## config.mk

```make
export PLATFORM = asap7
export DESIGN_NAME = aes_ahb_slave
export DESIGN_NICKNAME = d
export VERILOG_FILES = /design/src/rtl/aes_ahb_slave.sv
export SDC_FILE = /design/constraint.sdc
export NUM_CORES = 1
export LEC_CHECK = 0
export CAP_MARGIN = 5
export CELL_PAD_IN_SITES_DETAIL_PLACEMENT = 0
export CELL_PAD_IN_SITES_GLOBAL_PLACEMENT = 2
export CORE_MARGIN = 3
export CORE_UTILIZATION = 37
export CORNER = BC
export DETAILED_ROUTE_END_ITERATION = 8
export DONT_BUFFER_PORTS = 1
export PLACE_DENSITY_LB_ADDON = 0.3
export SKIP_LAST_GASP = 1
export SLEW_MARGIN = 20
export SYNTH_ARGS = -nofsm -noshare
export SYNTH_HDL_FRONTEND = slang
export SYNTH_SLANG_ARGS = --single-unit
```

## constraint.sdc

```tcl
# times in ps, capacitances in fF
create_clock -name clk -period 242 [get_ports clk]
set_input_delay 48.4 -clock clk [delete_from_list [all_inputs] [get_ports clk]]
set_output_delay 48.4 -clock clk [all_outputs]
set_load 3 [all_outputs]
```

## src/rtl/aes_ahb_slave.sv

```systemverilog
// -----------------------------------------------------------------------------
// aes_ahb_slave
//
// AHB-Lite slave front end of the AES accelerator. It decodes CPU transfers
// into a 16-byte register window and moves 32-bit words to and from the AES
// controller through two 4-word FIFOs.
//
// Register map (word offsets):
//   0x0 CTRL     W/R  bit0 start (write-1 pulse, reads 0), bit1 data_type,
//                     bit2 enc_dec
//   0x4 STATUS   R    bit0 key_done, bit1 out_valid, bit2 in_full,
//                     bit3 in_empty, bit4 out_overflow, bits[7:5] out_count
//   0x8 DATA_IN  W    push into the input FIFO
//   0xC DATA_OUT R    pop from the output FIFO (returns the pre-pop head)
//
// Ports:
//   clk, n_rst           clock (rising edge), asynchronous active-low reset
//   hsel .. hwdata       AHB-Lite address/data phase inputs
//   hrdata, hreadyout,
//   hresp                AHB-Lite data phase outputs
//   start                one-cycle pulse to the controller
//   data_type, enc_dec   control levels to the controller
//   data_received        one-cycle pulse when the input FIFO fills
//   ahb_mode,
//   ahb_shift_en         controller handshake (0 = fetch, 1 = write back)
//   core_wdata           input FIFO head, 0 when empty
//   core_rdata           word written back by the controller
//   done_chg_key         key-load-complete pulse from the controller
// -----------------------------------------------------------------------------
module aes_ahb_slave (
  input  logic        clk,
  input  logic        n_rst,
  input  logic        hsel,
  input  logic        hwrite,
  input  logic [1:0]  htrans,
  input  logic [2:0]  hsize,
  input  logic [3:0]  haddr,
  input  logic [31:0] hwdata,
  output logic [31:0] hrdata,
  output logic        hreadyout,
  output logic        hresp,
  output logic        start,
  output logic        data_type,
  output logic        enc_dec,
  output logic        data_received,
  input  logic        ahb_mode,
  input  logic        ahb_shift_en,
  output logic [31:0] core_wdata,
  input  logic [31:0] core_rdata,
  input  logic        done_chg_key
);

  localparam int DEPTH = 4;

  localparam logic [1:0] REG_CTRL   = 2'd0;
  localparam logic [1:0] REG_STATUS = 2'd1;
  localparam logic [1:0] REG_DIN    = 2'd2;
  localparam logic [1:0] REG_DOUT   = 2'd3;

  typedef enum logic [1:0] {IDLE_OK, ERR1, ERR2} bus_state_e;

  bus_state_e  state_q, state_d;
  logic        dp_valid_q, dp_valid_d;
  logic        dp_write_q, dp_write_d;
  logic [1:0]  dp_reg_q, dp_reg_d;
  logic        start_q, start_d;
  logic        data_type_q, data_type_d;
  logic        enc_dec_q, enc_dec_d;
  logic        key_done_q, key_done_d;
  logic        out_ovf_q, out_ovf_d;
  logic        data_rx_q, data_rx_d;
  logic [1:0]  in_wr_ptr_q, in_wr_ptr_d, in_rd_ptr_q, in_rd_ptr_d;
  logic [1:0]  out_wr_ptr_q, out_wr_ptr_d, out_rd_ptr_q, out_rd_ptr_d;
  logic [2:0]  in_count_q, in_count_d, out_count_q, out_count_d;
  logic [31:0] in_mem_q  [DEPTH];
  logic [31:0] out_mem_q [DEPTH];

  logic in_push, in_pop, out_push, out_pop, out_push_req;
  logic ctrl_wr, status_rd, illegal;

  // Address bits below word granularity and the low htrans bit carry no meaning here.
  logic unused_ok;
  assign unused_ok = ^{haddr[1:0], htrans[0]};

  // Data-phase side effects, all committed at the end of the data phase.
  assign ctrl_wr   = dp_valid_q &&  dp_write_q && (dp_reg_q == REG_CTRL);
  assign status_rd = dp_valid_q && !dp_write_q && (dp_reg_q == REG_STATUS);
  assign in_push   = dp_valid_q &&  dp_write_q && (dp_reg_q == REG_DIN);
  assign out_pop   = dp_valid_q && !dp_write_q && (dp_reg_q == REG_DOUT);
  assign in_pop    = !ahb_mode && ahb_shift_en && (in_count_q != 3'd0);

  // A full output FIFO still accepts a push when the bus pops it in the same cycle.
  assign out_push_req = ahb_mode && ahb_shift_en;
  assign out_push     = out_push_req && ((out_count_q != 3'(DEPTH)) || out_pop);

  // NOTE: every signal assigned in an always_comb gets a default first, so no
  // path can leave it unassigned and infer a latch.
  always_comb begin
    in_count_d   = in_count_q;
    out_count_d  = out_count_q;
    in_wr_ptr_d  = in_push  ? in_wr_ptr_q  + 2'd1 : in_wr_ptr_q;
    in_rd_ptr_d  = in_pop   ? in_rd_ptr_q  + 2'd1 : in_rd_ptr_q;
    out_wr_ptr_d = out_push ? out_wr_ptr_q + 2'd1 : out_wr_ptr_q;
    out_rd_ptr_d = out_pop  ? out_rd_ptr_q + 2'd1 : out_rd_ptr_q;
    case ({in_push, in_pop})
      2'b10:   in_count_d = in_count_q + 3'd1;
      2'b01:   in_count_d = in_count_q - 3'd1;
      default: in_count_d = in_count_q;
    endcase
    case ({out_push, out_pop})
      2'b10:   out_count_d = out_count_q + 3'd1;
      2'b01:   out_count_d = out_count_q - 3'd1;
      default: out_count_d = out_count_q;
    endcase

    start_d     = ctrl_wr && hwdata[0];
    data_type_d = ctrl_wr ? hwdata[1] : data_type_q;
    enc_dec_d   = ctrl_wr ? hwdata[2] : enc_dec_q;
    // Sticky bits: a set in the same cycle as the clearing read wins.
    key_done_d  = done_chg_key || (key_done_q && !status_rd);
    out_ovf_d   = (out_push_req && !out_push) || (out_ovf_q && !status_rd);
    data_rx_d   = (in_count_d == 3'(DEPTH)) && (in_count_q != 3'(DEPTH));
  end

  // Legality is judged against the FIFO levels the data phase will start with,
  // so a back-to-back transfer sees the effect of the one ahead of it.
  always_comb begin
    illegal = (hsize != 3'b010);
    case (haddr[3:2])
      REG_CTRL:   illegal = illegal;
      REG_STATUS: illegal = illegal || hwrite;
      REG_DIN:    illegal = illegal || !hwrite || (in_count_d == 3'(DEPTH));
      default:    illegal = illegal || hwrite || (out_count_d == 3'd0);
    endcase
  end

  // Bus FSM: next state and the latched data-phase descriptor.
  always_comb begin
    state_d    = state_q;
    dp_valid_d = 1'b0;
    dp_write_d = dp_write_q;
    dp_reg_d   = dp_reg_q;
    case (state_q)
      IDLE_OK, ERR2: begin
        state_d = IDLE_OK;
        if (hsel && htrans[1]) begin
          if (illegal) begin
            state_d = ERR1;
          end else begin
            dp_valid_d = 1'b1;
            dp_write_d = hwrite;
            dp_reg_d   = haddr[3:2];
          end
        end
      end
      ERR1:    state_d = ERR2;
      default: state_d = IDLE_OK;
    endcase
  end

  always_ff @(posedge clk or negedge n_rst) begin
    if (!n_rst) begin
      state_q      <= IDLE_OK;
      dp_valid_q   <= 1'b0;
      dp_write_q   <= 1'b0;
      dp_reg_q     <= 2'd0;
      start_q      <= 1'b0;
      data_type_q  <= 1'b0;
      enc_dec_q    <= 1'b0;
      key_done_q   <= 1'b0;
      out_ovf_q    <= 1'b0;
      data_rx_q    <= 1'b0;
      in_wr_ptr_q  <= 2'd0;
      in_rd_ptr_q  <= 2'd0;
      out_wr_ptr_q <= 2'd0;
      out_rd_ptr_q <= 2'd0;
      in_count_q   <= 3'd0;
      out_count_q  <= 3'd0;
    end else begin
      state_q      <= state_d;
      dp_valid_q   <= dp_valid_d;
      dp_write_q   <= dp_write_d;
      dp_reg_q     <= dp_reg_d;
      start_q      <= start_d;
      data_type_q  <= data_type_d;
      enc_dec_q    <= enc_dec_d;
      key_done_q   <= key_done_d;
      out_ovf_q    <= out_ovf_d;
      data_rx_q    <= data_rx_d;
      in_wr_ptr_q  <= in_wr_ptr_d;
      in_rd_ptr_q  <= in_rd_ptr_d;
      out_wr_ptr_q <= out_wr_ptr_d;
      out_rd_ptr_q <= out_rd_ptr_d;
      in_count_q   <= in_count_d;
      out_count_q  <= out_count_d;
    end
  end

  // NOTE: FIFO storage is deliberately not reset; the counts gate every read
  // of it, so stale words are never observable.
  always_ff @(posedge clk) begin
    if (in_push)  in_mem_q[in_wr_ptr_q]   <= hwdata;
    if (out_push) out_mem_q[out_wr_ptr_q] <= core_rdata;
  end

  always_comb begin
    hrdata = '0;
    if (dp_valid_q && !dp_write_q) begin
      case (dp_reg_q)
        REG_CTRL:   hrdata = {29'd0, enc_dec_q, data_type_q, 1'b0};
        REG_STATUS: hrdata = {24'd0, out_count_q, out_ovf_q,
                              (in_count_q == 3'd0), (in_count_q == 3'(DEPTH)),
                              (out_count_q == 3'(DEPTH)), key_done_q};
        REG_DOUT:   hrdata = out_mem_q[out_rd_ptr_q];
        default:    hrdata = '0;
      endcase
    end
  end

  assign hreadyout     = (state_q != ERR1);
  assign hresp         = (state_q != IDLE_OK);
  assign start         = start_q;
  assign data_type     = data_type_q;
  assign enc_dec       = enc_dec_q;
  assign data_received = data_rx_q;
  assign core_wdata    = (in_count_q != 3'd0) ? in_mem_q[in_rd_ptr_q] : '0;

endmodule

```

-- Word level (Yosys, flattened, before mapping)
Memory sizes are Yosys's and may differ from the RTL's.
Index checks and enable logic that the tools add are counted.
W data, S select, Z words.
- bits in latches: 0
- register bits: 26
- memories: 2
- word-level logic and storage cells: 98
- memory bits (writable): 256
- bits in read-only memories: 0
- input port bits: 80
- multiplexer cells: 16
- reductions and logical operators: 37
- equal/unequal tests: 18
- shift operators: 0
- $add $sub $neg: 8
- bitwise gates (word level): 1
- divide/modulo/power cells: 0
- order comparisons: 0
- multipliers: 0
- memory list (memory ; depth ; bits a word ; read ports ; clocked after memory_dff ; write ports ; line ; RTL):
    in_mem_q ; 4 ; 32 ; 1 ; 0 ; 1 ; 75 ; logic [31:0] in_mem_q [DEPTH];
    out_mem_q ; 4 ; 32 ; 1 ; 0 ; 1 ; 76 ; logic [31:0] out_mem_q [DEPTH];
- operator list (kind ; number):
    $pmux W32 S3 ; 1
    $mux W32 ; 2
    $logic_and A1 B1 Y1 ; 16
    $eq A2 B2 Y1 const B ; 6
    $pmux W3 S2 ; 2
    $eq A2 B1 Y1 const B ; 5
    $eq A3 B3 Y1 const B ; 3
    $mux W1 ; 9
    $add A2 B1 Y2 const B ; 4
    $logic_or A1 B1 Y1 ; 7
    $add A3 B1 Y3 const B ; 2
    $logic_not A2 Y1 ; 3
    $logic_not A3 Y1 ; 2
    $ne A3 B3 Y1 const B ; 2
    $sub A3 B1 Y3 const B ; 2
    $logic_not A1 Y1 ; 5
    $pmux W2 S2 ; 1
    $ne A3 B2 Y1 const B ; 1
    $pmux W1 S3 ; 1
    $reduce_and A3 Y1 ; 1
    $reduce_bool A3 Y1 ; 1
    $ne A2 B1 Y1 const B ; 1
    $reduce_bool A2 Y1 ; 1
    $reduce_or A2 Y1 ; 1
    $not A1 Y1 ; 1

-- Logic depth before layout (Yosys ltp)
Gate-level depths: netlist of the first run.
- word-level depth: 13
- depth in mapped cells: 12

-- Worst setup path before layout of the first run
OpenSTA, ideal clock, no wires.
- path type: reg-to-reg
- start: register dp_valid_q
- end: register dp_reg_q[0]
- stages on the path, launching flop included: 10
- required time: 227.4 ps
- path buffers: 1
- path slack: -32.8 ps
- library setup time: 14.6 ps
- arrival time: 260.1 ps
- cell sequence: DFFASRHQNx1 > INVx1 > AND4x1 > BUFx6f > FAx1 > OA211x2 > OA211x2 > OR3x2 > NAND2x2 > AO21x2
- longest elaborated chain between the ends: 11
- elaborated cells between the ends (all ways): 19
- RTL lines (item ; line ; RTL):
    from (decl) ; 63 ; logic dp_valid_q, dp_valid_d;
    from (signal assigned) ; 181 ; dp_valid_q <= dp_valid_d;
    $logic_and A1 B1 Y1 (2 in series) ; 89 ; assign out_pop = dp_valid_q && !dp_write_q && (dp_reg_q == REG_DOUT);
    $logic_or A1 B1 Y1 ; 94 ; assign out_push = out_push_req && ((out_count_q != 3'(DEPTH)) || out_pop);
    $logic_and A1 B1 Y1 ; 94 ;
    $eq A2 B1 Y1 or $eq A2 B2 Y1 (tied branches) ; 110 ; case ({out_push, out_pop})
    $pmux W3 S2 ; 110 ;
    $logic_not A3 Y1 ; 133 ; default: illegal = illegal || hwrite || (out_count_d == 3'd0);
    $logic_or A1 B1 Y1 ; 133 ;
    $pmux W1 S3 * ; 129 ; case (haddr[3:2])
    $not A1 Y1 (no line) * ; n/a ;
    $reduce_and A3 Y1 (no line) * ; n/a ;
    to (signal assigned) ; 183 ; dp_reg_q <= dp_reg_d;
    to (decl) ; 65 ; logic [1:0] dp_reg_q, dp_reg_d;
Every way passes the cells marked *; elsewhere a longest branch is shown, timed or not.
A chain may end at the register's enable or synchronous reset.

-- Worst setup path after layout of the first run
- start: register out_rd_ptr_q[0]
- end: output port hrdata[2]
- longest elaborated chain between the ends: 3
- RTL lines (item ; line ; RTL):
    from (decl) ; 73 ; logic [1:0] out_wr_ptr_q, out_wr_ptr_d, out_rd_ptr_q, out_rd_ptr_d;
    from (signal assigned) ; 193 ; out_rd_ptr_q <= out_rd_ptr_d;
    $mem_v2 Z4 W32 ; n/a ;
    $pmux W32 S3 ; 209 ; case (dp_reg_q)
    $mux W32 ; 208 ; if (dp_valid_q && !dp_write_q) begin
    to (decl) ; 39 ; output logic [31:0] hrdata,
Every way passes these cells.

==> flow_summary.ini, run 1 <==
[run_status]
status = finished, violations left
violations = negative setup slack

[clock_tree]
cts_tree = done
cts.htree.levels = 1
clockBufferDepth = 3
cts_buffers = 17
clock-sinks = 282
cts-root-buf = BUFx8
clk_latency_ps = 66
clk_pin_slew_worst_paths_ps = 14

[drt]
drtAntennaViolNets = 0
viasPerCell = 6.78
vias = 12900
drt_wl_total_um = 4460
drtIter0Drc = 295
dr.pass1.iters = 3
drc = 0
post_drt_wl_per_cell_um = 2.34

[global_route]
gr-total-overflow = 0
grt_max_degree = 34
grt_pass1_vias = 12000
grt_pass1_wl_um = 6660
grtUsageTotal_pct = 6.25

[yosys]
yosysWarnings = 1
async_flop_share_pct = 9.22
synth_cells = 1497
syn_area_per_cell_um2 = 0.127
synth_ff_type = DFFHQNx1
ys_ff_latch = 282
syn_area_um2 = 190
ys_seq_area_share_pct = 44.4
yosysUniqueCellTypes = 36

[final_layout]
syn_to_final_growth_pct = 18.4
seqCellArea_um2 = 84.5
final_nets = 1811
mostFrequentLayoutCells = 268 x AO21x1, 258 x NOR2x1, 256 x DFFHQNx1, 182 x BUFx2, 153 x INVx1
drive_gt1_share_pct = 33.5
diodes = 0
multi_input_area_um2 = 90.7
fillers = 2638
mostFrequentLayoutCell = AO21x1

[sta]
tns_ps = -1732
period_needed_ps = 278
fin_ws_ps = -36.2
setup_viol = 68
max-slew-margin-rel_pct = 71.4
timing.final.crit_share_pct = 115
hold_viol = 0
rsz0062_at_grt = true
tightest_slew_ps = 91.4
maxSlewViolCount = 0
fmax_ghz = 3.59
skew_ps = 5.92

[floorplan]
start_util_pct = 37.5
core_um2 = 507
num_rows = 83
ioPinCount = 150
dieWidth_um = 28.7
die_area_um2 = 822
die_height_um = 28.7

[pwr]
p_total_mw = 7.19
p_per_area_nw_per_um2 = 32000
cellLeakagePower_nw = 154
ir_drop_mv = 8.67

[placement]
portBuffers = 0
routabilityCongestion = 0.532
post-place-ws_ps = -35.3
dp_hpwl_um = 2860

[setup_path]
path_buf_inv = 2
critical_path.startpoint_type = register
cp-end-kind = output pin
cp.arrival_ps = 230
path_cells = BUFx6f > BUFx12f > NAND2x1 > OA211x2 > AO21x1 > AO32x1 > AND3x2
slowest_stage = DFFASRHQNx1
crit_type = register to output pin
crit_family = compound AO/OA/AOI/OAI gates
slowest_delay_ps = 43
required_ps = 194
path_max_fanout = 10

[hold_path]
hold_path_class = primary input to register

[job]
maxCapViolations = 0
cell usage after synthesis (2+ instances only):
library cell | count | area (µm²)
XNOR2x2 | 10 | 1.60
AND2x2 | 17 | 1.49
OR4x1 | 3 | 0.306
AO21x2 | 4 | 0.408
AND3x1 | 20 | 1.75
OA21x2 | 65 | 6.63
DFFHQNx1 | 256 | 74.6
OR3x1 | 7 | 0.612
AO32x1 | 7 | 0.816
AO221x1 | 2 | 0.292
BUFx4f | 13 | 1.52
AND5x1 | 2 | 0.233
INVx1 | 156 | 6.82
OA211x2 | 125 | 14.6
OAI21x1 | 4 | 0.467
NAND2x1 | 133 | 11.6
BUFx3 | 12 | 1.05
OR2x2 | 9 | 0.787
NOR2x1 | 259 | 22.7
BUFx2 | 81 | 5.90
AO21x1 | 268 | 23.4
DFFASRHQNx1 | 26 | 9.86
AOI211x1 | 2 | 0.350
BUFx6f | 3 | 0.437
XOR2x2 | 2 | 0.321
layout make-up:
type	count	share of cell area, %
clock inverters	4	0.130
tie cells	26	0.505
flip-flops and latches	282	37.5
inverters	156	3.06
repair buffers	298	13.7
clock buffers	25	2.65
multi-input cells	949	40.3
well taps	166	2.15
worst paths after layout:
kind / from / cells past startpoint / slack (ps) / end
setup / recovery: out_rd_ptr_q[0] / 7 / -36 / hrdata[2]
hold / removal: hwdata[0] / 2 / 4 / in_mem_q[2][0]
setup reg to reg: dp_reg_q[0] / 8 / -23 / dp_reg_q[1]
hold reg to reg: key_done_q / 1 / 39 / key_done_q
max in group asynchronous: n_rst / 2 / 210 / key_done_q
min in group asynchronous: n_rst / 2 / 7 / state_q[0]
cell families after synthesis:
group	after synthesis	synth area share, %
compound gates	480	25.0
xor+xnor	12	1.01
fa+ha+maj	1	0.107
buf+inv	265	8.27
flops	282	44.4
other cells	1	0.0230
simple gates	456	21.2
where the power goes:
part | total [mW] | internal [mW] | switching [mW]
logic | 2.94 | 1.64 | 1.30
registers | 2.95 | 2.58 | 0.362
clock network | 1.31 | 0.683 | 0.627
sequential cells by signal, summed over array words and instances, names as in the netlist, 2 cells and up:
register,flops
in_rd_ptr_q,2
out_mem_q,128
out_rd_ptr_q,2
in_wr_ptr_q,2
in_count_q,3
in_mem_q,128
out_wr_ptr_q,2
out_count_q,3
state_q,2
dp_reg_q,2
routing by layer:
layer / up-vias / wire (µm) / GRT usage [%] / share of wire [%]
M6: 0 / 0 / 0 / 0
M5: 4 / 194 / 1.64 / 4.4
M3: 391 / 2160 / 12.9 / 48
M1: 5344 / - / - / -
M4: 131 / 307 / 2.05 / 6.9
M2: 7051 / 1790 / 13.6 / 40
M7: - / 0 / 0 / 0
metrics by stage:
step / util [%] / hold WS [ps] / instance area (µm²) / std cells
after floorplan: - / 31.5 / 191 / 1522
after global placement: 38.6 / 32.6 / 196 / 1653
after detailed placement: 38.6 / 32.5 / 196 / 1653
after CTS: 43.9 / 0.405 / 223 / 1896
after global routing: 44.4 / 0.302 / 225 / 1906
final: 44.4 / 4.11 / 225 / 1906
timing repair:
item / in CTS / in global routing
endpoints found under the setup margin: 68 / 98
hold buffers: 175 / 2
resized for setup: 83 / 31
hold endpoints to repair: 290 / 2
pin swaps: 34 / 24
gates cloned: 19 / 4
setup buffers: 21 / 8
worst reg2reg max path: cells and delay by family (launching register included):
kind / cells / stage delay [ps]
fa+ha+maj: 1 / 40
flops: 1 / 50
simple gates: 4 / 87
compound gates: 3 / 74
No activity file was read; power rests on OpenSTA's default activity.
==> run 2: changes to the inputs <==
==> constraint.sdc (replaced) <==
# times in ps, capacitances in fF
create_clock -name clk -period 230 [get_ports clk]
set_input_delay 46 -clock clk [delete_from_list [all_inputs] [get_ports clk]]
set_output_delay 46 -clock clk [all_outputs]
set_load 3 [all_outputs]
==> run 2 against run 1 <==
  * Clock power rose by 11%
  * Hold slack got worse by 2.9 ps
  * Power up 6.3%
  * The flow still finishes with violations (negative setup slack)
  * Critical path depth unchanged
  * Cell count decreased by 0.26%
  * Design area increased by 0.63%
  * Sequential share of layout area shrank 0.24 points
  * Die area did not move
==> flow_summary.ini, run 2 (synthesis results as in run 1) <==
[sta]
fin_ws_ps = -49.5
rsz0062_at_grt = true
fmax_ghz = 3.58
timing.final.crit_share_pct = 122
hold_viol = 0
period_needed_ps = 279
tightest_slew_ps = 94.7
skew_ps = 6.46
setup_viol = 68
tns_ps = -2594
maxSlewViolCount = 0
max-slew-margin-rel_pct = 70.4

[setup_path]
cp.arrival_ps = 234
crit_type = register to output pin
slowest_stage = DFFASRHQNx1
slowest_delay_ps = 44
path_cells = BUFx3 > BUFx6f > NAND2x1 > OA211x2 > AO21x1 > AO32x1 > AND3x2
required_ps = 184
ff2ff_setup_slack_ps = -33
path_max_fanout = 5
cp-end-kind = output pin
critical_path.startpoint_type = register

[drt]
vias = 12900
drc = 0
dr.pass1.iters = 4
post_drt_wl_per_cell_um = 2.37
viasPerCell = 6.80
drtAntennaViolNets = 0
drtIter0Drc = 317
drt_wl_total_um = 4500

[global_route]
gr-total-overflow = 0
m3_usage_pct = 13.4
grt_most_used_layer = M2
grt_max_degree = 34
use_m4_pct = 1.85
grt_pass1_wl_um = 6720
grtUsageTotal_pct = 6.33
grtUsagem2_pct = 13.7
grt_pass1_vias = 12000

[clock_tree]
clk_pin_slew_worst_paths_ps = 16
cts_tree = done
clk_latency_ps = 66
cts_buffers = 17
cts.htree.levels = 1
cts-root-buf = BUFx8
clock-sinks = 282
clockBufferDepth = 3

[pwr]
pwr-share-comb_pct = 40.3
ir_drop_mv = 11.3
seqPwrFrac_pct = 40.6
cellLeakagePower_nw = 158
swShare_pct = 31.6
clockPowerShare_pct = 19.1
p_per_area_nw_per_um2 = 33800
p_sw_mw = 2.41
p_int_mw = 5.23

[final_layout]
diodes = 0
fillers = 2535
mostFrequentLayoutCells = 268 x AO21x1, 259 x NOR2x1, 256 x DFFHQNx1, 161 x BUFx2, 152 x INVx1
mostFrequentLayoutCell = AO21x1
drive_gt1_share_pct = 33.4
final_nets = 1806
largestRegisters = in_mem_q (128), out_mem_q (128)
fin_cells = 1901
syn_to_final_growth_pct = 19.1

[floorplan]
die_area_um2 = 822
ioPinCount = 150
dieWidth_um = 28.7
core_um2 = 507
num_rows = 83
start_util_pct = 37.5
die_height_um = 28.7

[placement]
dp.cells = 1662
dp_hpwl_um = 2850
portBuffers = 0
routabilityCongestion = 0.527
post-place-ws_ps = -31.6

[run_status]
status = finished, violations left
violations = negative setup slack

[hold_path]
hold_path_class = primary input to async pin

[job]
maxCapViolations = 0
run 2: cell count changes in the layout (fill, tap and decap cells not counted), moves of 2 or more:
cell	delta
BUFx3	+3
NAND2x1	-3
BUFx8	-2
BUFx16f	-2
AND3x4	+2
AND3x2	-2
BUFx12f	+6
BUFx2	-21
BUFx6f	+9
NAND2x2	+3
INVx4	-2
run 2: layout make-up:
class	instances	area [µm²]	share of cell area [%]
clock buffer	27	6.59	2.91
tie	26	1.14	0.502
timing repair buffer	293	31.3	13.8
inverter	156	6.88	3.04
sequential	282	84.5	37.3
multi-input combinational	949	91.0	40.2
clock inverter	2	0.219	0.0966
tap	166	4.84	2.14
run 2: worst paths after layout:
path | start | end | cells past startpoint
worst max-delay path | out_rd_ptr_q[0] | hrdata[2] | 7
worst min-delay path | n_rst | enc_dec | 2
worst max register to register | dp_reg_q[0] | dp_reg_q[1] | 8
worst min register to register | out_ovf_q | out_ovf_q | 1
max in group asynchronous | n_rst | key_done_q | 2
min in group clk | core_rdata[18] | out_mem_q[1][18] | 3
run 2: what timing repair did:
item                                    4_1_cts  5_1_grt
pin swaps                                    30       36
endpoints found under the hold margin       291        0
gates cloned                                 23        8
hold buffers                                157        0
resized for setup                           103       61
setup buffers                                23        9
endpoints found under the setup margin       68      148
run 2: worst max-delay path, delay by kind of cell, from the launching register on:
family	cells	cell delay, ps
buf+inv	2	34
compound gates	3	64
flops	1	44
simple gates	2	23
run 2: power groups by stage:
stage	logic (mW)	clock network (mW)	registers, mW
2_1_floorplan	2.35	0	3.14
3_3_place_gp	2.62	0	3.16
3_5_place_dp	2.64	0	3.16
4_1_cts	3.04	1.49	3.10
5_1_grt	3.26	1.53	3.13
6_report	3.09	1.46	3.10
run 2: metrics by stage:
step	util (%)	power [mW]	instance area, µm²	hold slack [ps]
floorplan	-	5.49	191	29.1
global placement	38.7	5.79	196	30.1
detailed placement	38.7	5.80	196	30.2
CTS	44.1	7.63	223	1.29
global route	44.7	7.92	226	0.897
finish	44.7	7.65	226	1.25
run 2: metal layers:
metal	wire [µm]	vias up	part of all wire (%)
M1	-	5334	-
M2	1820	7052	41
M3	2200	400	49
M4	300	135	6.7
M5	178	4	4.0
M6	0	0	0
M7	0	-	0
==> run 3: changes to the inputs <==
==> constraint.sdc (replaced) <==
# times in ps, capacitances in fF
create_clock -name clk -period 220 [get_ports clk]
set_input_delay 44 -clock clk [delete_from_list [all_inputs] [get_ports clk]]
set_output_delay 44 -clock clk [all_outputs]
set_load 3 [all_outputs]
==> run 3 against run 2 <==
  * Sequential cell count unchanged
  * The run still ends with negative setup slack unresolved
  * Routed wire length decreased by 0.16%
  * Register-to-register slack got worse by 13 ps
  * Critical path depth decreased by 1
  * Hold slack improved by 2.1 ps
  * Sequential power increased by 5%
  * Via count increased by 0.54%
  * Sequential share of layout area decreased by 0.11 points
  * Count of clock-buffer cells in the layout decreased by 2
  * Cell count increased by 0.16%
  * Combinational power increased by 7.4%
  * Global-route usage decreased by 0.16 points
==> flow_summary.ini, run 3 (synthesis results as in run 1) <==
[run_status]
status = finished, violations left
violations = negative setup slack

[final_layout]
syn_to_final_growth_pct = 19.5
mostFrequentLayoutCells = 268 x AO21x1, 259 x NOR2x1, 256 x DFFHQNx1, 151 x INVx1, 151 x BUFx2
fillers = 2569
mostFrequentLayoutCell = AO21x1
diodes = 0
final_nets = 1811
drive_gt1_share_pct = 33.6
fin_area_um2 = 227
largestRegisters = in_mem_q (128), out_mem_q (128)
postLayoutCoreUtil_pct = 44.8
fin_cells = 1904

[floorplan]
ioPinCount = 150
die_area_um2 = 822
die_height_um = 28.7
num_rows = 83
start_util_pct = 37.5
core_um2 = 507
dieWidth_um = 28.7

[sta]
timing.final.crit_share_pct = 125
tns_ps = -3087
maxSlewViolCount = 0
fmax_ghz = 3.65
skew_ps = 5.70
tightest_slew_ps = 90.0
holdWs_ps = 3.32
max-slew-margin-rel_pct = 71.9
period_needed_ps = 274
setup_viol = 68
rsz0062_at_grt = true
hold_viol = 0
fin_ws_ps = -54.1

[hold_path]
hold_depth = 3
hold-path-endpoint = out_mem_q[1][15]
holdCritStartpoint = core_rdata[15]
hold_path_class = primary input to register

[setup_path]
r2r_end = dp_reg_q[1]
cp.arrival_ps = 230
crit_type = register to output pin
ff2ff_setup_slack_ps = -46
cp-end-kind = output pin
critical_path.startpoint_type = register
r2r-start = dp_reg_q[0]
worstRegToRegCells = 8
path_max_fanout = 6
required_ps = 176

[drt]
drtAntennaViolNets = 0
dr.pass1.iters = 4
viasPerCell = 6.83
post_drt_wl_per_cell_um = 2.36
drt_wl_total_um = 4490
drtIter0Drc = 310
drc = 0
vias = 13000

[clock_tree]
cts_buffers = 17
clock-sinks = 282
cts.htree.levels = 1
clockBufferDepth = 3
cts-root-buf = BUFx8
clk_latency_ps = 64
clk_pin_slew_worst_paths_ps = 18
cts_tree = done

[global_route]
grt_max_degree = 34
grt_pass1_vias = 11900
gr-total-overflow = 0
grt_pass1_wl_um = 6590
grtUsageTotal_pct = 6.18

[placement]
routabilityCongestion = 0.537
dp.cells = 1665
portBuffers = 0
dp_hpwl_um = 2860
placedInstanceArea_um2 = 198

[pwr]
p_per_area_nw_per_um2 = 35100
cellLeakagePower_nw = 159
ir_drop_mv = 9.83

[job]
maxCapViolations = 0
## run 3: repair_timing
item,4_1_cts,5_1_grt
gates resized for setup,66,58
setup endpoints to repair,69,226
gates cloned,17,13
hold buffers,145,2
hold endpoints to repair,291,2
pin swaps,22,50
setup buffers,21,19
## run 3: how the worst max path moves through the flow
stage | startpoint | endpoint | slack [ps] | cells after the start
2_1_floorplan | dp_reg_q[0] | dp_reg_q[0] | -51 | 10
3_3_place_gp | dp_reg_q[0] | dp_reg_q[1] | -36 | 8
3_5_place_dp | dp_reg_q[0] | dp_reg_q[1] | -42 | 8
4_1_cts | out_rd_ptr_q[0] | hrdata[3] | -57 | 6
5_1_grt | out_rd_ptr_q[0] | hrdata[28] | -63 | 6
6_report | out_rd_ptr_q[0] | hrdata[3] | -54 | 6
## run 3: final cells by class
| cell class | count | area [µm²] | share of cell area, % |
|---|---|---|---|
| clock buffer | 25 | 5.90 | 2.60 |
| tap | 166 | 4.84 | 2.13 |
| tie | 26 | 1.14 | 0.501 |
| clock inverter | 2 | 0.146 | 0.0642 |
| timing repair buffer | 298 | 32.6 | 14.3 |
| multi-input combinational | 949 | 91.2 | 40.1 |
| inverter | 156 | 6.90 | 3.04 |
| sequential | 282 | 84.5 | 37.2 |
## run 3: layer usage
| metal | track usage, % | wire length, µm | part of all wire, % |
|---|---|---|---|
| M2 | 13.8 | 1850 | 41 |
| M3 | 12.5 | 2130 | 48 |
| M4 | 2.15 | 356 | 7.9 |
| M5 | 1.51 | 150 | 3.3 |
| M6 | 0 | 0 | 0 |
| M7 | 0 | 0 | 0 |
## run 3: per-stage QoR
step                      power (mW)  setup slack (ps)
after floorplan                 5.74             -51.4
after global placement          6.09             -36.2
after detailed placement        6.10             -41.5
after CTS                       7.86             -57.2
after global routing            8.26             -63.0
final                           7.97             -54.1
## run 3: critical path, stage by stage, from the launching register on
cell	delay [ps]
DFFASRHQNx1	49
BUFx3	22
BUFx12f	15
NAND2x1	6
OA211x2	25
AO21x1	16
AO32x2	31
## run 3: report_power, final
group	switching (mW)	total [mW]	leakage (nW)	internal, mW
Sequential	0.400	3.24	43.8	2.84
Combinational	1.45	3.32	110	1.87
Clock	0.680	1.42	5.81	0.736
